--- config.mk ---
export PLATFORM = asap7
export DESIGN_NAME = wide_divider_arbiter_flat
export DESIGN_NICKNAME = d
export VERILOG_FILES = /design/src/rtl/wide_divider_arbiter_if.sv /design/src/rtl/wide_divider_arbiter.sv /design/src/flat_wrapper.sv
export SDC_FILE = /design/constraint.sdc
export NUM_CORES = 1
export LEC_CHECK = 0
export BUFFER_PORTS_ARGS = -buffer_cell BUFx4_ASAP7_75t_R
export CAP_MARGIN = 40
export CORE_AREA = 1 1 30.5 30.7
export CORNER = WC
export DETAILED_ROUTE_END_ITERATION = 7
export DIE_AREA = 0 0 31.5 31.7
export SLEW_MARGIN = 5
export SYNTH_ARGS = -nofsm -noshare
export SYNTH_HDL_FRONTEND = slang
export SYNTH_SLANG_ARGS = --single-unit
--- constraint.sdc ---
# times in ps, capacitances in fF
create_clock -name clk -period 1720 [get_ports clk]
set_clock_uncertainty 15 [all_clocks]
set_input_delay 258 -clock clk [delete_from_list [all_inputs] [get_ports clk]]
set_output_delay 258 -clock clk [all_outputs]
set_load 2 [all_outputs]
--- src/rtl/wide_divider_arbiter_if.sv ---
// Bus bundle between the requesters, the arbiter and one wide_divider.
//   slave  : arbiter view. It takes requests and divider results, and drives
//            req_ready, the resp_* fields and the div_* operands/start.
//   master : environment view (requesters plus divider), the mirror image.
// ID_WIDTH is derived from NUM_REQ and must not be overridden.
interface wide_divider_arbiter_if #(
  parameter int NUM_REQ        = 4,
  parameter int DIVIDEND_WIDTH = 100,
  parameter int DIVISOR_WIDTH  = 30
);
  localparam int ID_WIDTH = (NUM_REQ > 1) ? $clog2(NUM_REQ) : 1;

  logic [NUM_REQ-1:0]                req_valid;
  logic [NUM_REQ-1:0]                req_ready;
  logic [NUM_REQ*DIVIDEND_WIDTH-1:0] req_dividend;
  logic [NUM_REQ*DIVISOR_WIDTH-1:0]  req_divisor;
  logic                              resp_valid;
  logic [ID_WIDTH-1:0]               resp_id;
  logic [DIVIDEND_WIDTH-1:0]         resp_quotient;
  logic [DIVISOR_WIDTH-1:0]          resp_remainder;
  logic                              resp_div_by_zero;
  logic                              resp_timeout;
  logic                              div_start;
  logic [DIVIDEND_WIDTH-1:0]         div_dividend;
  logic [DIVISOR_WIDTH-1:0]          div_divisor;
  logic                              div_ready;
  logic [DIVIDEND_WIDTH-1:0]         div_quotient;
  logic [DIVISOR_WIDTH-1:0]          div_remainder;
  logic                              div_validout;

  modport slave (
    input  req_valid, req_dividend, req_divisor,
    input  div_ready, div_quotient, div_remainder, div_validout,
    output req_ready,
    output resp_valid, resp_id, resp_quotient, resp_remainder,
    output resp_div_by_zero, resp_timeout,
    output div_start, div_dividend, div_divisor
  );

  modport master (
    output req_valid, req_dividend, req_divisor,
    output div_ready, div_quotient, div_remainder, div_validout,
    input  req_ready,
    input  resp_valid, resp_id, resp_quotient, resp_remainder,
    input  resp_div_by_zero, resp_timeout,
    input  div_start, div_dividend, div_divisor
  );
endinterface

--- src/rtl/wide_divider_arbiter.sv ---
// Shares one wide_divider between NUM_REQ requesters.
// The arbiter grants one requester at a time, round-robin. It short-circuits
// a zero divisor, runs the divider start/validout sequence and returns each
// result tagged with the requester id. A watchdog turns a lost validout into
// a timeout response.
// Ports:
//   clk   : rising-edge clock
//   rst_n : asynchronous active-low reset
//   bus   : wide_divider_arbiter_if.slave. It carries the request side
//           (req_*), the response side (resp_*) and the divider side (div_*).
module wide_divider_arbiter #(
  parameter int NUM_REQ        = 4,
  parameter int DIVIDEND_WIDTH = 100,
  parameter int DIVISOR_WIDTH  = 30,
  parameter int TIMEOUT_CYCLES = DIVIDEND_WIDTH + 8
) (
  input  logic                  clk,
  input  logic                  rst_n,
  wide_divider_arbiter_if.slave bus
);
  localparam int ID_WIDTH  = (NUM_REQ > 1) ? $clog2(NUM_REQ) : 1;
  localparam int CNT_WIDTH = $clog2(TIMEOUT_CYCLES + 1);

  localparam logic [2:0] ST_IDLE  = 3'd0;
  localparam logic [2:0] ST_ISSUE = 3'd1;
  localparam logic [2:0] ST_WAIT  = 3'd2;
  localparam logic [2:0] ST_RESP  = 3'd3;
  localparam logic [2:0] ST_DRAIN = 3'd4;

  logic [2:0]                state_r;
  logic [ID_WIDTH-1:0]       rr_ptr_r;
  logic [ID_WIDTH-1:0]       id_r;
  logic [CNT_WIDTH-1:0]      wd_cnt_r;
  logic                      timeout_pend_r;
  logic                      drain_ok_r;
  logic                      div_start_r;
  logic [DIVIDEND_WIDTH-1:0] div_dividend_r;
  logic [DIVISOR_WIDTH-1:0]  div_divisor_r;
  logic                      resp_valid_r;
  logic [ID_WIDTH-1:0]       resp_id_r;
  logic [DIVIDEND_WIDTH-1:0] resp_quotient_r;
  logic [DIVISOR_WIDTH-1:0]  resp_remainder_r;
  logic                      resp_dbz_r;
  logic                      resp_timeout_r;

  logic                      grant_found_s;
  logic [ID_WIDTH-1:0]       winner_s;
  logic [NUM_REQ-1:0]        req_ready_s;
  logic                      handshake_s;
  logic [DIVIDEND_WIDTH-1:0] sel_dividend_s;
  logic [DIVISOR_WIDTH-1:0]  sel_divisor_s;

  // Round-robin search: first valid requester at or above rr_ptr, wrapping.
  always_comb begin
    grant_found_s = 1'b0;
    winner_s      = '0;
    for (int k = 0; k < NUM_REQ; k++) begin
      if (!grant_found_s && bus.req_valid[(int'(rr_ptr_r) + k) % NUM_REQ]) begin
        grant_found_s = 1'b1;
        winner_s      = ID_WIDTH'((int'(rr_ptr_r) + k) % NUM_REQ);
      end else begin
        grant_found_s = grant_found_s;
      end
    end
  end

  // Accept only when idle and the divider is free. The rst_n term keeps
  // req_ready low while reset is asserted, even though the state is IDLE.
  always_comb begin
    req_ready_s = '0;
    if (rst_n && (state_r == ST_IDLE) && bus.div_ready && grant_found_s) begin
      req_ready_s[winner_s] = 1'b1;
    end else begin
      req_ready_s = '0;
    end
  end

  assign handshake_s    = |req_ready_s;
  assign sel_dividend_s = bus.req_dividend[int'(winner_s)*DIVIDEND_WIDTH +: DIVIDEND_WIDTH];
  assign sel_divisor_s  = bus.req_divisor[int'(winner_s)*DIVISOR_WIDTH +: DIVISOR_WIDTH];

  // Sequencing FSM: grant, issue, wait with watchdog, respond, drain.
  always_ff @(posedge clk or negedge rst_n) begin
    if (!rst_n) begin
      state_r          <= ST_IDLE;
      rr_ptr_r         <= '0;
      id_r             <= '0;
      wd_cnt_r         <= '0;
      timeout_pend_r   <= 1'b0;
      drain_ok_r       <= 1'b0;
      div_start_r      <= 1'b0;
      div_dividend_r   <= '0;
      div_divisor_r    <= '0;
      resp_valid_r     <= 1'b0;
      resp_id_r        <= '0;
      resp_quotient_r  <= '0;
      resp_remainder_r <= '0;
      resp_dbz_r       <= 1'b0;
      resp_timeout_r   <= 1'b0;
    end else begin
      div_start_r  <= 1'b0;
      resp_valid_r <= 1'b0;
      case (state_r)
        ST_IDLE: begin
          if (handshake_s) begin
            id_r     <= winner_s;
            rr_ptr_r <= (winner_s == ID_WIDTH'(NUM_REQ - 1)) ? '0 : winner_s + ID_WIDTH'(1);
            if (sel_divisor_s == '0) begin
              // Zero divisor is answered directly. The divider is left alone.
              state_r          <= ST_RESP;
              timeout_pend_r   <= 1'b0;
              resp_valid_r     <= 1'b1;
              resp_id_r        <= winner_s;
              resp_quotient_r  <= '1;
              resp_remainder_r <= '0;
              resp_dbz_r       <= 1'b1;
              resp_timeout_r   <= 1'b0;
            end else begin
              state_r        <= ST_ISSUE;
              div_start_r    <= 1'b1;
              div_dividend_r <= sel_dividend_s;
              div_divisor_r  <= sel_divisor_s;
            end
          end
        end
        ST_ISSUE: begin
          wd_cnt_r <= '0;
          state_r  <= ST_WAIT;
        end
        ST_WAIT: begin
          if (bus.div_validout) begin
            state_r          <= ST_RESP;
            timeout_pend_r   <= 1'b0;
            resp_valid_r     <= 1'b1;
            resp_id_r        <= id_r;
            resp_quotient_r  <= bus.div_quotient;
            resp_remainder_r <= bus.div_remainder;
            resp_dbz_r       <= 1'b0;
            resp_timeout_r   <= 1'b0;
          end else if (wd_cnt_r == CNT_WIDTH'(TIMEOUT_CYCLES - 1)) begin
            // The divider may still be busy, so DRAIN follows the response.
            state_r          <= ST_RESP;
            timeout_pend_r   <= 1'b1;
            resp_valid_r     <= 1'b1;
            resp_id_r        <= id_r;
            resp_quotient_r  <= '0;
            resp_remainder_r <= '0;
            resp_dbz_r       <= 1'b0;
            resp_timeout_r   <= 1'b1;
          end else begin
            wd_cnt_r <= wd_cnt_r + CNT_WIDTH'(1);
          end
        end
        ST_RESP: begin
          drain_ok_r <= 1'b0;
          state_r    <= timeout_pend_r ? ST_DRAIN : ST_IDLE;
        end
        ST_DRAIN: begin
          if (drain_ok_r) begin
            state_r <= ST_IDLE;
          end else if (bus.div_ready) begin
            drain_ok_r <= 1'b1;
          end else begin
            drain_ok_r <= 1'b0;
          end
        end
        default: begin
          state_r <= ST_IDLE;
        end
      endcase
    end
  end

  assign bus.req_ready        = req_ready_s;
  assign bus.div_start        = div_start_r;
  assign bus.div_dividend     = div_dividend_r;
  assign bus.div_divisor      = div_divisor_r;
  assign bus.resp_valid       = resp_valid_r;
  assign bus.resp_id          = resp_id_r;
  assign bus.resp_quotient    = resp_quotient_r;
  assign bus.resp_remainder   = resp_remainder_r;
  assign bus.resp_div_by_zero = resp_dbz_r;
  assign bus.resp_timeout     = resp_timeout_r;
endmodule

--- src/flat_wrapper.sv ---
// flat-port wrapper written by rule: the top's interface ports become plain ports
module wide_divider_arbiter_flat 
#(
  parameter int NUM_REQ        = 4,
  parameter int DIVIDEND_WIDTH = 100,
  parameter int DIVISOR_WIDTH  = 30,
  parameter int TIMEOUT_CYCLES = DIVIDEND_WIDTH + 8
)
  (clk, rst_n, bus_req_valid, bus_req_dividend, bus_req_divisor, bus_div_ready, bus_div_quotient, bus_div_remainder, bus_div_validout, bus_req_ready, bus_resp_valid, bus_resp_id, bus_resp_quotient, bus_resp_remainder, bus_resp_div_by_zero, bus_resp_timeout, bus_div_start, bus_div_dividend, bus_div_divisor);
  wide_divider_arbiter_if #(.NUM_REQ(NUM_REQ), .DIVIDEND_WIDTH(DIVIDEND_WIDTH), .DIVISOR_WIDTH(DIVISOR_WIDTH)) bus_i ();
  input  logic clk;
  input  logic rst_n;
  input wire logic [$bits(bus_i.req_valid)-1:0] bus_req_valid;
  input wire logic [$bits(bus_i.req_dividend)-1:0] bus_req_dividend;
  input wire logic [$bits(bus_i.req_divisor)-1:0] bus_req_divisor;
  input wire logic [$bits(bus_i.div_ready)-1:0] bus_div_ready;
  input wire logic [$bits(bus_i.div_quotient)-1:0] bus_div_quotient;
  input wire logic [$bits(bus_i.div_remainder)-1:0] bus_div_remainder;
  input wire logic [$bits(bus_i.div_validout)-1:0] bus_div_validout;
  output wire logic [$bits(bus_i.req_ready)-1:0] bus_req_ready;
  output wire logic [$bits(bus_i.resp_valid)-1:0] bus_resp_valid;
  output wire logic [$bits(bus_i.resp_id)-1:0] bus_resp_id;
  output wire logic [$bits(bus_i.resp_quotient)-1:0] bus_resp_quotient;
  output wire logic [$bits(bus_i.resp_remainder)-1:0] bus_resp_remainder;
  output wire logic [$bits(bus_i.resp_div_by_zero)-1:0] bus_resp_div_by_zero;
  output wire logic [$bits(bus_i.resp_timeout)-1:0] bus_resp_timeout;
  output wire logic [$bits(bus_i.div_start)-1:0] bus_div_start;
  output wire logic [$bits(bus_i.div_dividend)-1:0] bus_div_dividend;
  output wire logic [$bits(bus_i.div_divisor)-1:0] bus_div_divisor;
  assign bus_i.req_valid = bus_req_valid;
  assign bus_i.req_dividend = bus_req_dividend;
  assign bus_i.req_divisor = bus_req_divisor;
  assign bus_i.div_ready = bus_div_ready;
  assign bus_i.div_quotient = bus_div_quotient;
  assign bus_i.div_remainder = bus_div_remainder;
  assign bus_i.div_validout = bus_div_validout;
  assign bus_req_ready = bus_i.req_ready;
  assign bus_resp_valid = bus_i.resp_valid;
  assign bus_resp_id = bus_i.resp_id;
  assign bus_resp_quotient = bus_i.resp_quotient;
  assign bus_resp_remainder = bus_i.resp_remainder;
  assign bus_resp_div_by_zero = bus_i.resp_div_by_zero;
  assign bus_resp_timeout = bus_i.resp_timeout;
  assign bus_div_start = bus_i.div_start;
  assign bus_div_dividend = bus_i.div_dividend;
  assign bus_div_divisor = bus_i.div_divisor;
  wide_divider_arbiter #(.NUM_REQ(NUM_REQ), .DIVIDEND_WIDTH(DIVIDEND_WIDTH), .DIVISOR_WIDTH(DIVISOR_WIDTH), .TIMEOUT_CYCLES(TIMEOUT_CYCLES)) u_core (.clk(clk), .rst_n(rst_n), .bus(bus_i));
endmodule
## Yosys cells after proc, flatten, opt, wreduce, memory -nomap -nowiden

Index checks and enable logic that the tools add are counted.

- $add $sub $neg: 5
- $mul: 2
- Divide/modulo/power cells: 0
- Magnitude comparators: 6
- Eq/ne operators: 12
- Shifts and indexed selects: 2
- Muxes and demuxes: 69
- Bitwise gates (word level): 4
- Reduce and logical (&&, ||, !) cells: 24

Operators with widths:

| cell | number |
|---|---|
| $mux 100 | 4 |
| $shiftx 400x32->100 | 1 |
| $pmux 100 s2 | 1 |
| $mux 30 | 4 |
| $shiftx 120x32->30 | 1 |
| $pmux 30 s2 | 1 |
| $logic_not 30->1 | 1 |
| $mux 1 | 29 |
| $mux 2 | 10 |
| $mux 3 | 5 |
| $pmux 3 s5 | 1 |
| $mux 7 | 2 |
| $pmux 7 s2 | 1 |
| $lt 3x4->1 const B | 3 |
| $reduce_and 3->1 | 3 |
| $bmux 1 s2 | 4 |
| $pmux 1 s2 | 4 |
| $add 7x1->7 const B | 1 |
| $eq 7x7->1 const B | 1 |
| $logic_and 1x1->1 | 7 |
| $mul 2x5->7 const B | 1 |
| $eq 3x2->1 const B | 2 |
| $lt 2x3->1 const B | 2 |
| $mul 2x4->6 const B | 1 |
| other kinds (21) | 34 |

- Flip-flop bits (word level): 281
- Bits in latches: 0
- RAM bits: 0
- ROM bits: 0
- Input port bits: 658
- Output and inout bits: 270
- Word-level logic and storage cells: 138
- Memories: 0

## Depth between registers and ports, before layout

Gate-level depths: netlist of the first run.

- Depth after elaboration: 22
- Gate-level depth with buffers: 15

## Least setup slack after synthesis of the first run

OpenSTA, ideal clock, no wires.

- Kind: input-to-reg
- Start point: input port bus_req_valid[3]
- End point: register u_core.resp_quotient_r[29] (netlist: u_core.bus.resp_quotient[29])
- Setup time: 34.1 ps
- Arrival: 850.6 ps
- Slack: 820.3 ps
- Cell stages on the path: 15
- Path buffers: 5
- Path through: INVx1 AO22x1 OAI21x1 BUFx3 BUFx2 AO21x1 OA22x2 OR5x1 OR4x1 BUFx3 AO21x2 INVx3 BUFx12f BUFx6f OA21x2

- Word-level cells in the longest chain between the ends: 20
- Elaborated cells between the ends (all ways): 39
- Classes of those cells: mul: 1; order compare: 2; eq/ne: 2; shift: 1; mux: 22; reduce/logical: 11

RTL lines:

| element | RTL line | text |
|---|---|---|
| from (decl) | flat_wrapper.sv:13 | `input wire logic [$bits(bus_i.req_valid)-1:0] bus_req_valid;` |
| parallel branches: the longest is 19 deep, another holds $bmux 1 s2 | n/a |  |
| $reduce_and 4->1 (no source line) (*) | n/a |  |
| to (signal assigned) | wide_divider_arbiter.sv:136 | `resp_quotient_r <= bus.div_quotient;` |
| to (decl) | wide_divider_arbiter.sv:41 | `logic [DIVIDEND_WIDTH-1:0] resp_quotient_r;` |

Mark *: on every way between the ends. The select of a mux whose other input is x is not followed.
A chain may end at the register's enable or synchronous reset.

## Final worst setup path of the first run

- Start point: input port bus_req_valid[1]
- End point: register u_core.resp_quotient_r[75] (netlist: u_core.bus.resp_quotient[75])

Same word-level chain as after synthesis.

==> results of run 1 <==
==> stage by stage <==
stage | setup WS [ps] | total power (µW) | hold slack, ps | cell area [µm²]
detailed placement | 403 | 947 | 68.8 | 378
CTS | 534 | 1070 | 68.6 | 385
finish | 523 | 1060 | 68.4 | 385
global route | 496 | 1100 | 70.1 | 385
global placement | 405 | 945 | 68.1 | 378
floorplan | 820 | 748 | 64.1 | 290
==> sequential cells by signal, indices dropped and copies added (netlist names) <==
name / count
u_core.bus.resp_div_by_zero: 1
u_core.bus.resp_id: 2
u_core.bus.div_start: 1
u_core.bus.div_dividend: 100
u_core.id_r: 2
u_core.bus.resp_valid: 1
u_core.bus.resp_remainder: 30
u_core.bus.resp_quotient: 100
u_core.drain_ok_r: 1
u_core.rr_ptr_r: 2
u_core.state_r: 3
u_core.bus.div_divisor: 30
u_core.bus.resp_timeout: 1
u_core.wd_cnt_r: 7
==> path summary, 6_finish.rpt <==
check / start / to / slack [ps] / cells past startpoint
worst max-delay path: bus_req_valid[1] / u_core.bus.resp_quotient[75] / 523 / 13
worst min-delay path: u_core.bus.div_dividend[85] / u_core.bus.div_dividend[85] / 68 / 1
worst max register to register: u_core.rr_ptr_r[1] / u_core.bus.resp_quotient[75] / 565 / 11
worst min register to register: u_core.bus.div_dividend[85] / u_core.bus.div_dividend[85] / 68 / 1
max in group asynchronous: rst_n / u_core.bus.div_divisor[25] / 1112 / 4
min in group asynchronous: rst_n / u_core.bus.resp_quotient[0] / 112 / 1
==> cell usage after synthesis <==
library cell  count
AND2x2          121
AND3x1           18
AND4x1           25
AO211x2          40
AO21x1           65
AO21x2            1
AO221x1           1
AO221x2           1
AO22x1           11
AO32x1           31
AOI211x1          1
AOI21x1         102
AOI22x1           1
BUFx12f           1
BUFx2           209
BUFx3            20
BUFx6f            8
DFFASRHQNx1     281
INVx1           480
INVx2             1
INVx3             1
NAND2x1         208
NOR2x1           11
OA211x2         341
OA21x2          107
OA22x2           10
OAI21x1          10
OAI22x1           2
OR2x2             2
OR3x1             4
OR4x1           104
OR5x1             5
TIEHIx1           1
XNOR2x2           1
==> cell families (layout without fill, tap and decap cells) <==
kind of cell    count (synthesis)  count (layout)  share of synthesized area, %
other cells                     1             281                        0.0157
flops                         281             281                          38.3
simple gates                  498             498                          16.4
compound gates                724             724                          31.0
xor+xnor                        1               1                        0.0577
buf+inv                       720            1474                          14.2
==> critical path, delay by kind of cell <==
family / cells / cell delay, ps
and+or+nand+nor: 2 / 161
buffers and inverters: 5 / 371
AOI/OAI and AO/OA: 6 / 417
==> final cells by class <==
cell class | instances | area (µm²)
Fill cell | 4609 | 481
Multi-Input combinational cell | 1223 | 132
Sequential cell | 281 | 107
Timing Repair Buffer | 961 | 98.5
Inverter | 482 | 21.1
Tie cell | 281 | 12.3
Tap cell | 273 | 7.96
Clock buffer | 25 | 6.43
Clock inverter | 6 | 0.510
==> power by group <==
part           internal [µW]  switching (µW)
clock                   62.1            55.9
combinational            323             321
sequential               261            36.4
==> layer usage <==
layer	global-route usage [%]	vias up
M2	27.0	13462
M1	-	9220
M7	0	-
M3	21.2	2086
M4	9.20	509
M6	0.161	6
M5	6.16	8
==> impl_metrics.ini, run 1 <==
[critical_path]
path_class = input pin to register
worst_path_max_delay_cell = INVx3
cp-start-kind = input pin
cp_slowest_stage_delay_ps = 120
crit_path_max_fanout = 73
cp_cell_sequence = BUFx4, INVx2, AO221x2, OAI21x1, BUFx5, AO21x1, OA22x2, OR5x1, OR4x1, AO21x2, INVx3, BUFx3, OA21x2
cp-end-kind = register
crit_arrival_ps = 1272
required_ps = 1795

[sta]
finalSetupViolCount = 0
period_minus_slack_ps = 1197
finalSetupTns_ps = 0
final_hold_viol_count = 0
post-route-period-util_pct = 69.6
worstMarginPinSlew_ps = 296
slew-limit-headroom_pct = 7.54
rsz0062_at_grt = no
drv_slew = 0
fmax_mhz = 835

[detailed_routing]
routed_wl_um = 11000
wl_m4_um = 1880
viasPerCell = 7.16
drc = 0
wl_m2_um = 3780
antenna_left = 0
wire_per_inst_um = 3.10
m3_length_um = 4340
dr.pass1.iters = 5
vias = 25291
initialDrtViolationCount = 617

[global_routing]
grt_pass1_vias = 22523
grt-ovfl-total = 0
grtUsageTotal_pct = 12.7
grt_first_pass_wirelength_um = 15300
grt_start_max_net_pins = 92

[layout]
mostFrequentLayoutCells = 926 x BUFx4, 480 x INVx1, 341 x OA211x2
layout.cells.non_filler = 3532
nets = 3907
drive_gt1_share_pct = 49.7
antenna_cells = 0
layout_commonest_cell = BUFx4
area_delta_synth_final_pct = 38.6
utilization_pct = 44.5

[clock_network]
cts_resized = 0
cts_hold_buf = 0
cts_made_buffers = 19
postCtsSetupBuffers = 0
clk_pin_slew_worst_paths_ps = 20
cts_tree = built
cts_root_buffer = BUFx8
clock_latency_ps = 127
htreeDepth = 1
ctsLongestPathBuffers = 3
clock-sinks = 281

[run_status]
status = finished, final reports clean

[flow_run]
maxCapViolCount = 0

[placement]
place_congestion = 0.619
portBuffers = 927
dp_cells = 3500
dp_hpwl_um = 8710

[power_and_ir_drop]
leakagePower_uw = 4.14
peakVddDrop_mv = 1.12
power_density_nw_per_um2 = 2760

[floorplan]
io_pins = 928
core-area_um2 = 866
start_util_pct = 32.1
fp-row-count = 109
die_h_um = 31.7
die_width_um = 31.5
die_area_um2 = 999

[logic_synthesis]
synthDistinctLibCells = 34
syn-mean-instance-area_um2 = 0.125
ys_seq_elements = 281
yosysWarnings = 1
ys_top_cells_by_area = DFFASRHQNx1 38%, OA211x2 14%, INVx1 7.5%
yosysTopAreaCell = DFFASRHQNx1
synth_top_area_share_pct = 38.3
ys_seq_area_share_pct = 38.3
syn_area_um2 = 278
syn_inst = 2225

[worst_hold_path]
hp-class = register to register
Power figures use the tool's default switching activity.
==> run 2: changes to the inputs <==
--- a/config.mk
+++ b/config.mk
@@ -5,12 +5,13 @@
 export SDC_FILE = /design/constraint.sdc
 export NUM_CORES = 1
 export LEC_CHECK = 0
+export ABC_AREA = 1
 export BUFFER_PORTS_ARGS = -buffer_cell BUFx4_ASAP7_75t_R
 export CAP_MARGIN = 40
-export CORE_AREA = 1 1 30.5 30.7
+export CORE_AREA = 1 1 31.2 31.4
 export CORNER = WC
 export DETAILED_ROUTE_END_ITERATION = 7
-export DIE_AREA = 0 0 31.5 31.7
+export DIE_AREA = 0 0 32.2 32.4
 export SLEW_MARGIN = 5
 export SYNTH_ARGS = -nofsm -noshare
 export SYNTH_HDL_FRONTEND = slang
==> constraint.sdc (replaced) <==
# times in ps, capacitances in fF
create_clock -name clk -period 1180 [get_ports clk]
set_clock_uncertainty 15 [all_clocks]
set_input_delay 177 -clock clk [delete_from_list [all_inputs] [get_ports clk]]
set_output_delay 177 -clock clk [all_outputs]
set_load 2 [all_outputs]
==> run 2 against run 1 <==
Non-clock buffer count is 30 higher. Synthesized area up 11%. Final area is 9.8% higher. Via count increased by 9.9%. Cell count rose by 11%. Register-to-register slack worse by 490 ps. Worst setup slack got worse by 450 ps. Global-route usage fell by 0.16 points. First-iteration DRC count down 26%. Routed wire length up 3.5%. Critical path depth up 7. Critical path type is now register to register.
==> impl_metrics.ini, run 2 <==
[run_status]
status = finished, final reports clean

[logic_synthesis]
synth_top_area_share_pct = 34.4
synth_flop_cell = DFFASRHQNx1
synth_most_common_cell = INVx1
yosysWarnings = 1
synth_common_cells = 406 x INVx1, 312 x AO21x1, 281 x DFFASRHQNx1
synthDistinctLibCells = 29
syn_inst = 2550
ys_seq_area_share_pct = 34.4
yosysTopAreaCell = DFFASRHQNx1
ys_seq_elements = 281
ys_top_cells_by_area = DFFASRHQNx1 34%, AO21x1 8.8%, OAI21x1 8.2%
syn-mean-instance-area_um2 = 0.121
syn_area_um2 = 310
async_flop_share_pct = 100

[clock_network]
ctsLongestPathBuffers = 3
cts_tree = built
clk_pin_slew_worst_paths_ps = 21
htreeDepth = 1
clock_latency_ps = 129
cts_made_buffers = 20
cts_resized = 0
postCtsSetupBuffers = 0
cts_hold_buf = 0
cts_root_buffer = BUFx8
clock-sinks = 281

[critical_path]
cp_slowest_stage_delay_ps = 153
cp-start-kind = register
worst_path_max_delay_cell = DFFASRHQNx1
cp_top_family = simple AND/OR/NAND/NOR gates
crit_arrival_ps = 1188
cp_num_buf_inv = 4
cp-end-kind = register
required_ps = 1260
cp_cell_sequence = BUFx2, OR2x2, NAND2x1, NAND2x1, NOR2x1, NAND2x1, OAI21x1, INVx1, NAND2x1, BUFx6f, OAI21x1, NAND2x1, NOR2x1, NAND2x1, NOR2x1, AND2x2, AOI21x1, BUFx3, OAI21x1, NAND2x1
path_class = register to register
crit_path_max_fanout = 38
path_common_cell = NAND2x1

[detailed_routing]
antenna_left = 0
routed_wl_um = 11300
wire_per_inst_um = 2.90
dr.pass1.iters = 4
initialDrtViolationCount = 456
vias = 27788
viasPerCell = 7.10
drc = 0

[placement]
portBuffers = 927
dp_hpwl_um = 9050
dp_cells = 3878
place_congestion = 0.614

[sta]
finalSetupTns_ps = 0
post-route-period-util_pct = 93.9
rsz0062_at_grt = no
final_hold_viol_count = 0
drv_slew = 0
period_minus_slack_ps = 1108
fmax_mhz = 903
finalSetupViolCount = 0
worstMarginPinSlew_ps = 302
slew-limit-headroom_pct = 5.71

[floorplan]
io_pins = 928
die_width_um = 32.2
die_area_um2 = 1040
start_util_pct = 34.0
die_h_um = 32.4
core-area_um2 = 911
fp-row-count = 112

[global_routing]
grt_start_max_net_pins = 86
grt_first_pass_wirelength_um = 16000
grt-ovfl-total = 0
grt_pass1_vias = 25204
grtUsageTotal_pct = 12.5

[layout]
mostFrequentLayoutCells = 926 x BUFx4, 404 x INVx1, 312 x AO21x1
area_delta_synth_final_pct = 36.6
nets = 4277
layout.cells.non_filler = 3914
drive_gt1_share_pct = 34.6
layout_commonest_cell = BUFx4
antenna_cells = 0

[worst_hold_path]
hp-class = input pin to async pin

[flow_run]
maxCapViolCount = 0
## run 2: cell type report
class	count	area, µm²
Clock buffer	33	8.31
Multi-Input combinational cell	1637	168
Tap cell	281	8.19
Fill cell	4991	488
Clock inverter	3	0.539
Tie cell	281	12.3
Sequential cell	281	107
Timing Repair Buffer	991	101
Inverter	407	17.9
## run 2: path summary, 6_finish.rpt
| check | startpoint | to | slack [ps] | cells past startpoint |
|---|---|---|---|---|
| worst max-delay path | u_core.rr_ptr_r[0] | u_core.bus.resp_quotient[89] | 72 | 20 |
| worst min-delay path | rst_n | u_core.bus.resp_quotient[13] | 27 | 1 |
| worst max register to register | u_core.rr_ptr_r[0] | u_core.bus.resp_quotient[89] | 72 | 20 |
| worst min register to register | u_core.bus.resp_remainder[20] | u_core.bus.resp_remainder[20] | 66 | 1 |
| max in group asynchronous | rst_n | u_core.bus.div_dividend[25] | 776 | 3 |
| min in group clk | u_core.bus.resp_remainder[20] | u_core.bus.resp_remainder[20] | 66 | 1 |
## run 2: cells by family after synthesis
| group | count (synthesis) | share of synthesized area (%) |
|---|---|---|
| xor+xnor | 2 | 0.104 |
| buf+inv | 631 | 11.3 |
| flops | 281 | 34.4 |
| simple gates | 705 | 22.6 |
| compound gates | 930 | 31.6 |
| other cells | 1 | 0.0141 |
## run 2: routing by layer
| layer | vias to the layer above | global-route usage [%] | routed length (µm) |
|---|---|---|---|
| M7 | - | 0 | 0 |
| M6 | 0 | 0 | 3 |
| M3 | 2034 | 22.3 | 4760 |
| M4 | 656 | 7.18 | 1640 |
| M2 | 14937 | 26.9 | 3900 |
| M1 | 10157 | - | - |
| M5 | 4 | 5.95 | 1050 |
## run 2: per-stage QoR
step / area [µm²] / setup WS, ps / utilization, % / hold slack (ps)
2_1_floorplan: 322 / 334 / - / 64.0
3_3_place_gp: 414 / 86.5 / 45.5 / 66.5
3_5_place_dp: 414 / 80.8 / 45.5 / 66.9
4_1_cts: 423 / 76.4 / 46.4 / 26.8
5_1_grt: 423 / 21.8 / 46.4 / 22.2
6_report: 423 / 72.3 / 46.4 / 27.3
Power of run 2 is not shown: default switching activity piles up to over one toggle a cycle in this logic, so the estimate is an artifact.
==> run 3: changes to the inputs <==
--- a/config.mk
+++ b/config.mk
@@ -6,12 +6,12 @@
 export NUM_CORES = 1
 export LEC_CHECK = 0
 export ABC_AREA = 1
-export BUFFER_PORTS_ARGS = -buffer_cell BUFx4_ASAP7_75t_R
 export CAP_MARGIN = 40
 export CORE_AREA = 1 1 31.2 31.4
 export CORNER = WC
 export DETAILED_ROUTE_END_ITERATION = 7
 export DIE_AREA = 0 0 32.2 32.4
+export DONT_BUFFER_PORTS = 1
 export SLEW_MARGIN = 5
 export SYNTH_ARGS = -nofsm -noshare
 export SYNTH_HDL_FRONTEND = slang
==> run 3 against run 2 <==
The flow now finishes with violations (max-slew violations). Core utilization fell by 10 points. Sequential share of layout area rose by 7.2 points. Cell count fell by 24%. Critical path type unchanged. Critical endpoint is now u_core.bus.div_dividend[88].
==> impl_metrics.ini, run 3 (synthesis results as in run 2) <==
[layout]
antenna_cells = 0
register_area_um2 = 107
layout_commonest_cell = INVx1
mostFrequentLayoutCells = 404 x INVx1, 312 x AO21x1, 281 x DFFASRHQNx1, 281 x TIEHIx1, 235 x NOR2x1
drive_gt1_share_pct = 11.9
nets = 3343
multi_input_area_um2 = 168
fill_cells = 4514
area_delta_synth_final_pct = 6.08

[clock_network]
clk_pin_slew_worst_paths_ps = 23
cts_root_buffer = BUFx8
clock-sinks = 281
clock_latency_ps = 127
cts_made_buffers = 19
postCtsSetupBuffers = 0
cts_tree = built
ctsLongestPathBuffers = 3
htreeDepth = 1

[detailed_routing]
viasPerCell = 8.01
wl_m2_um = 3260
wire_per_inst_um = 3.33
wl_m4_um = 1700
initialDrtViolationCount = 771
dr.pass1.iters = 6
vias = 23861
antenna_left = 0
drc = 0
routed_wl_um = 9930
m3_length_um = 4140

[sta]
finalSetupTns_ps = 0
finalSetupViolCount = 0
slew-limit-headroom_pct = -28.5
fmax_mhz = 932
rsz0062_at_grt = no
post-route-period-util_pct = 90.9
final_hold_viol_count = 0
period_minus_slack_ps = 1073
worstMarginPinSlew_ps = 411
drv_slew = 72

[critical_path]
cp-start-kind = register
path_class = register to register
r2r_start = u_core.rr_ptr_r[0]
reg2reg_slack_ps = 107
required_ps = 1253
crit_arrival_ps = 1146
rr_worst_depth = 13
cp-end-kind = register
r2r_end = u_core.bus.div_dividend[88]
crit_path_max_fanout = 83

[placement]
dp_hpwl_um = 7720
place_congestion = 0.622
portBuffers = 0

[global_routing]
grtUsageTotal_pct = 10.8
grt_start_max_net_pins = 283
grt-ovfl-total = 0
grt_first_pass_wirelength_um = 13800
grt_pass1_vias = 21275

[floorplan]
die_h_um = 32.4
core-area_um2 = 911
io_pins = 928
die_area_um2 = 1040
fp-row-count = 112
die_width_um = 32.2
start_util_pct = 34.0

[worst_hold_path]
hp-class = input pin to async pin

[run_status]
status = complete, but fails checks
failed_checks = max-slew violations

[flow_run]
maxCapViolCount = 0
-- run 3: cell count changes in the layout (fill, tap and decap cells not counted), sizes merged --
cell | previous run | this run
BUF | 1024 | 83
CKINVDC | 1 | 3
INV | 409 | 412
-- run 3: how the worst max path moves through the flow --
stage | from | to | slack (ps)
after floorplan | bus_req_valid[0] | u_core.bus.resp_remainder[1] | 334
after global placement | u_core.rr_ptr_r[0] | u_core.bus.resp_quotient[11] | 154
after detailed placement | u_core.rr_ptr_r[0] | u_core.bus.div_dividend[20] | 144
after CTS | u_core.rr_ptr_r[0] | u_core.bus.resp_quotient[32] | 138
after global routing | u_core.rr_ptr_r[0] | u_core.bus.resp_quotient[55] | 79
final | u_core.rr_ptr_r[0] | u_core.bus.div_dividend[88] | 107
-- run 3: stage by stage --
stage               std cells  instance area, µm²  setup WS [ps]  util, %  hold WS, ps
floorplan                2830                 322            334        -         64.0
global placement         2938                 318            154     34.9         65.8
detailed placement       2938                 318            144     34.9         67.1
CTS                      2972                 326            138     35.8        0.791
global route             2978                 329           79.0     36.1         8.21
finish                   2978                 329            107     36.1         18.3
-- run 3: area by class of cell --
cell class                      count  area share (%)
Clock buffer                       25            2.00
Clock inverter                      8           0.439
Inverter                          407            5.45
Multi-Input combinational cell   1637            51.2
Sequential cell                   281            32.4
Tap cell                          281            2.49
Tie cell                          281            3.74
Timing Repair Buffer               58            2.28
-- run 3: metal layers --
metal / up-vias / GRT usage (%)
M7: - / 0
M1: 8287 / -
M5: 4 / 4.31
M6: 0 / 0
M3: 2092 / 18.9
M4: 615 / 7.47
M2: 12863 / 22.9
-- run 3: timing repair --
item	CTS	global route
hold endpoints to repair	1	0
endpoints found under the setup margin	0	0
hold buffers	1	0
resized for setup	0	0
-- run 3: critical path, stage by stage (launching register included) --
cell         delay (ps)
DFFASRHQNx1         134
BUFx3                68
XOR2x2               74
OAI21x1              37
NAND2x1              37
NOR2x1               27
OAI21x1              25
BUFx5                74
BUFx6f               91
BUFx2               156
OR2x2                71
AO32x1               51
NOR2x1               29
AOI21x1              26
Power of run 3 is left out for the same reason.
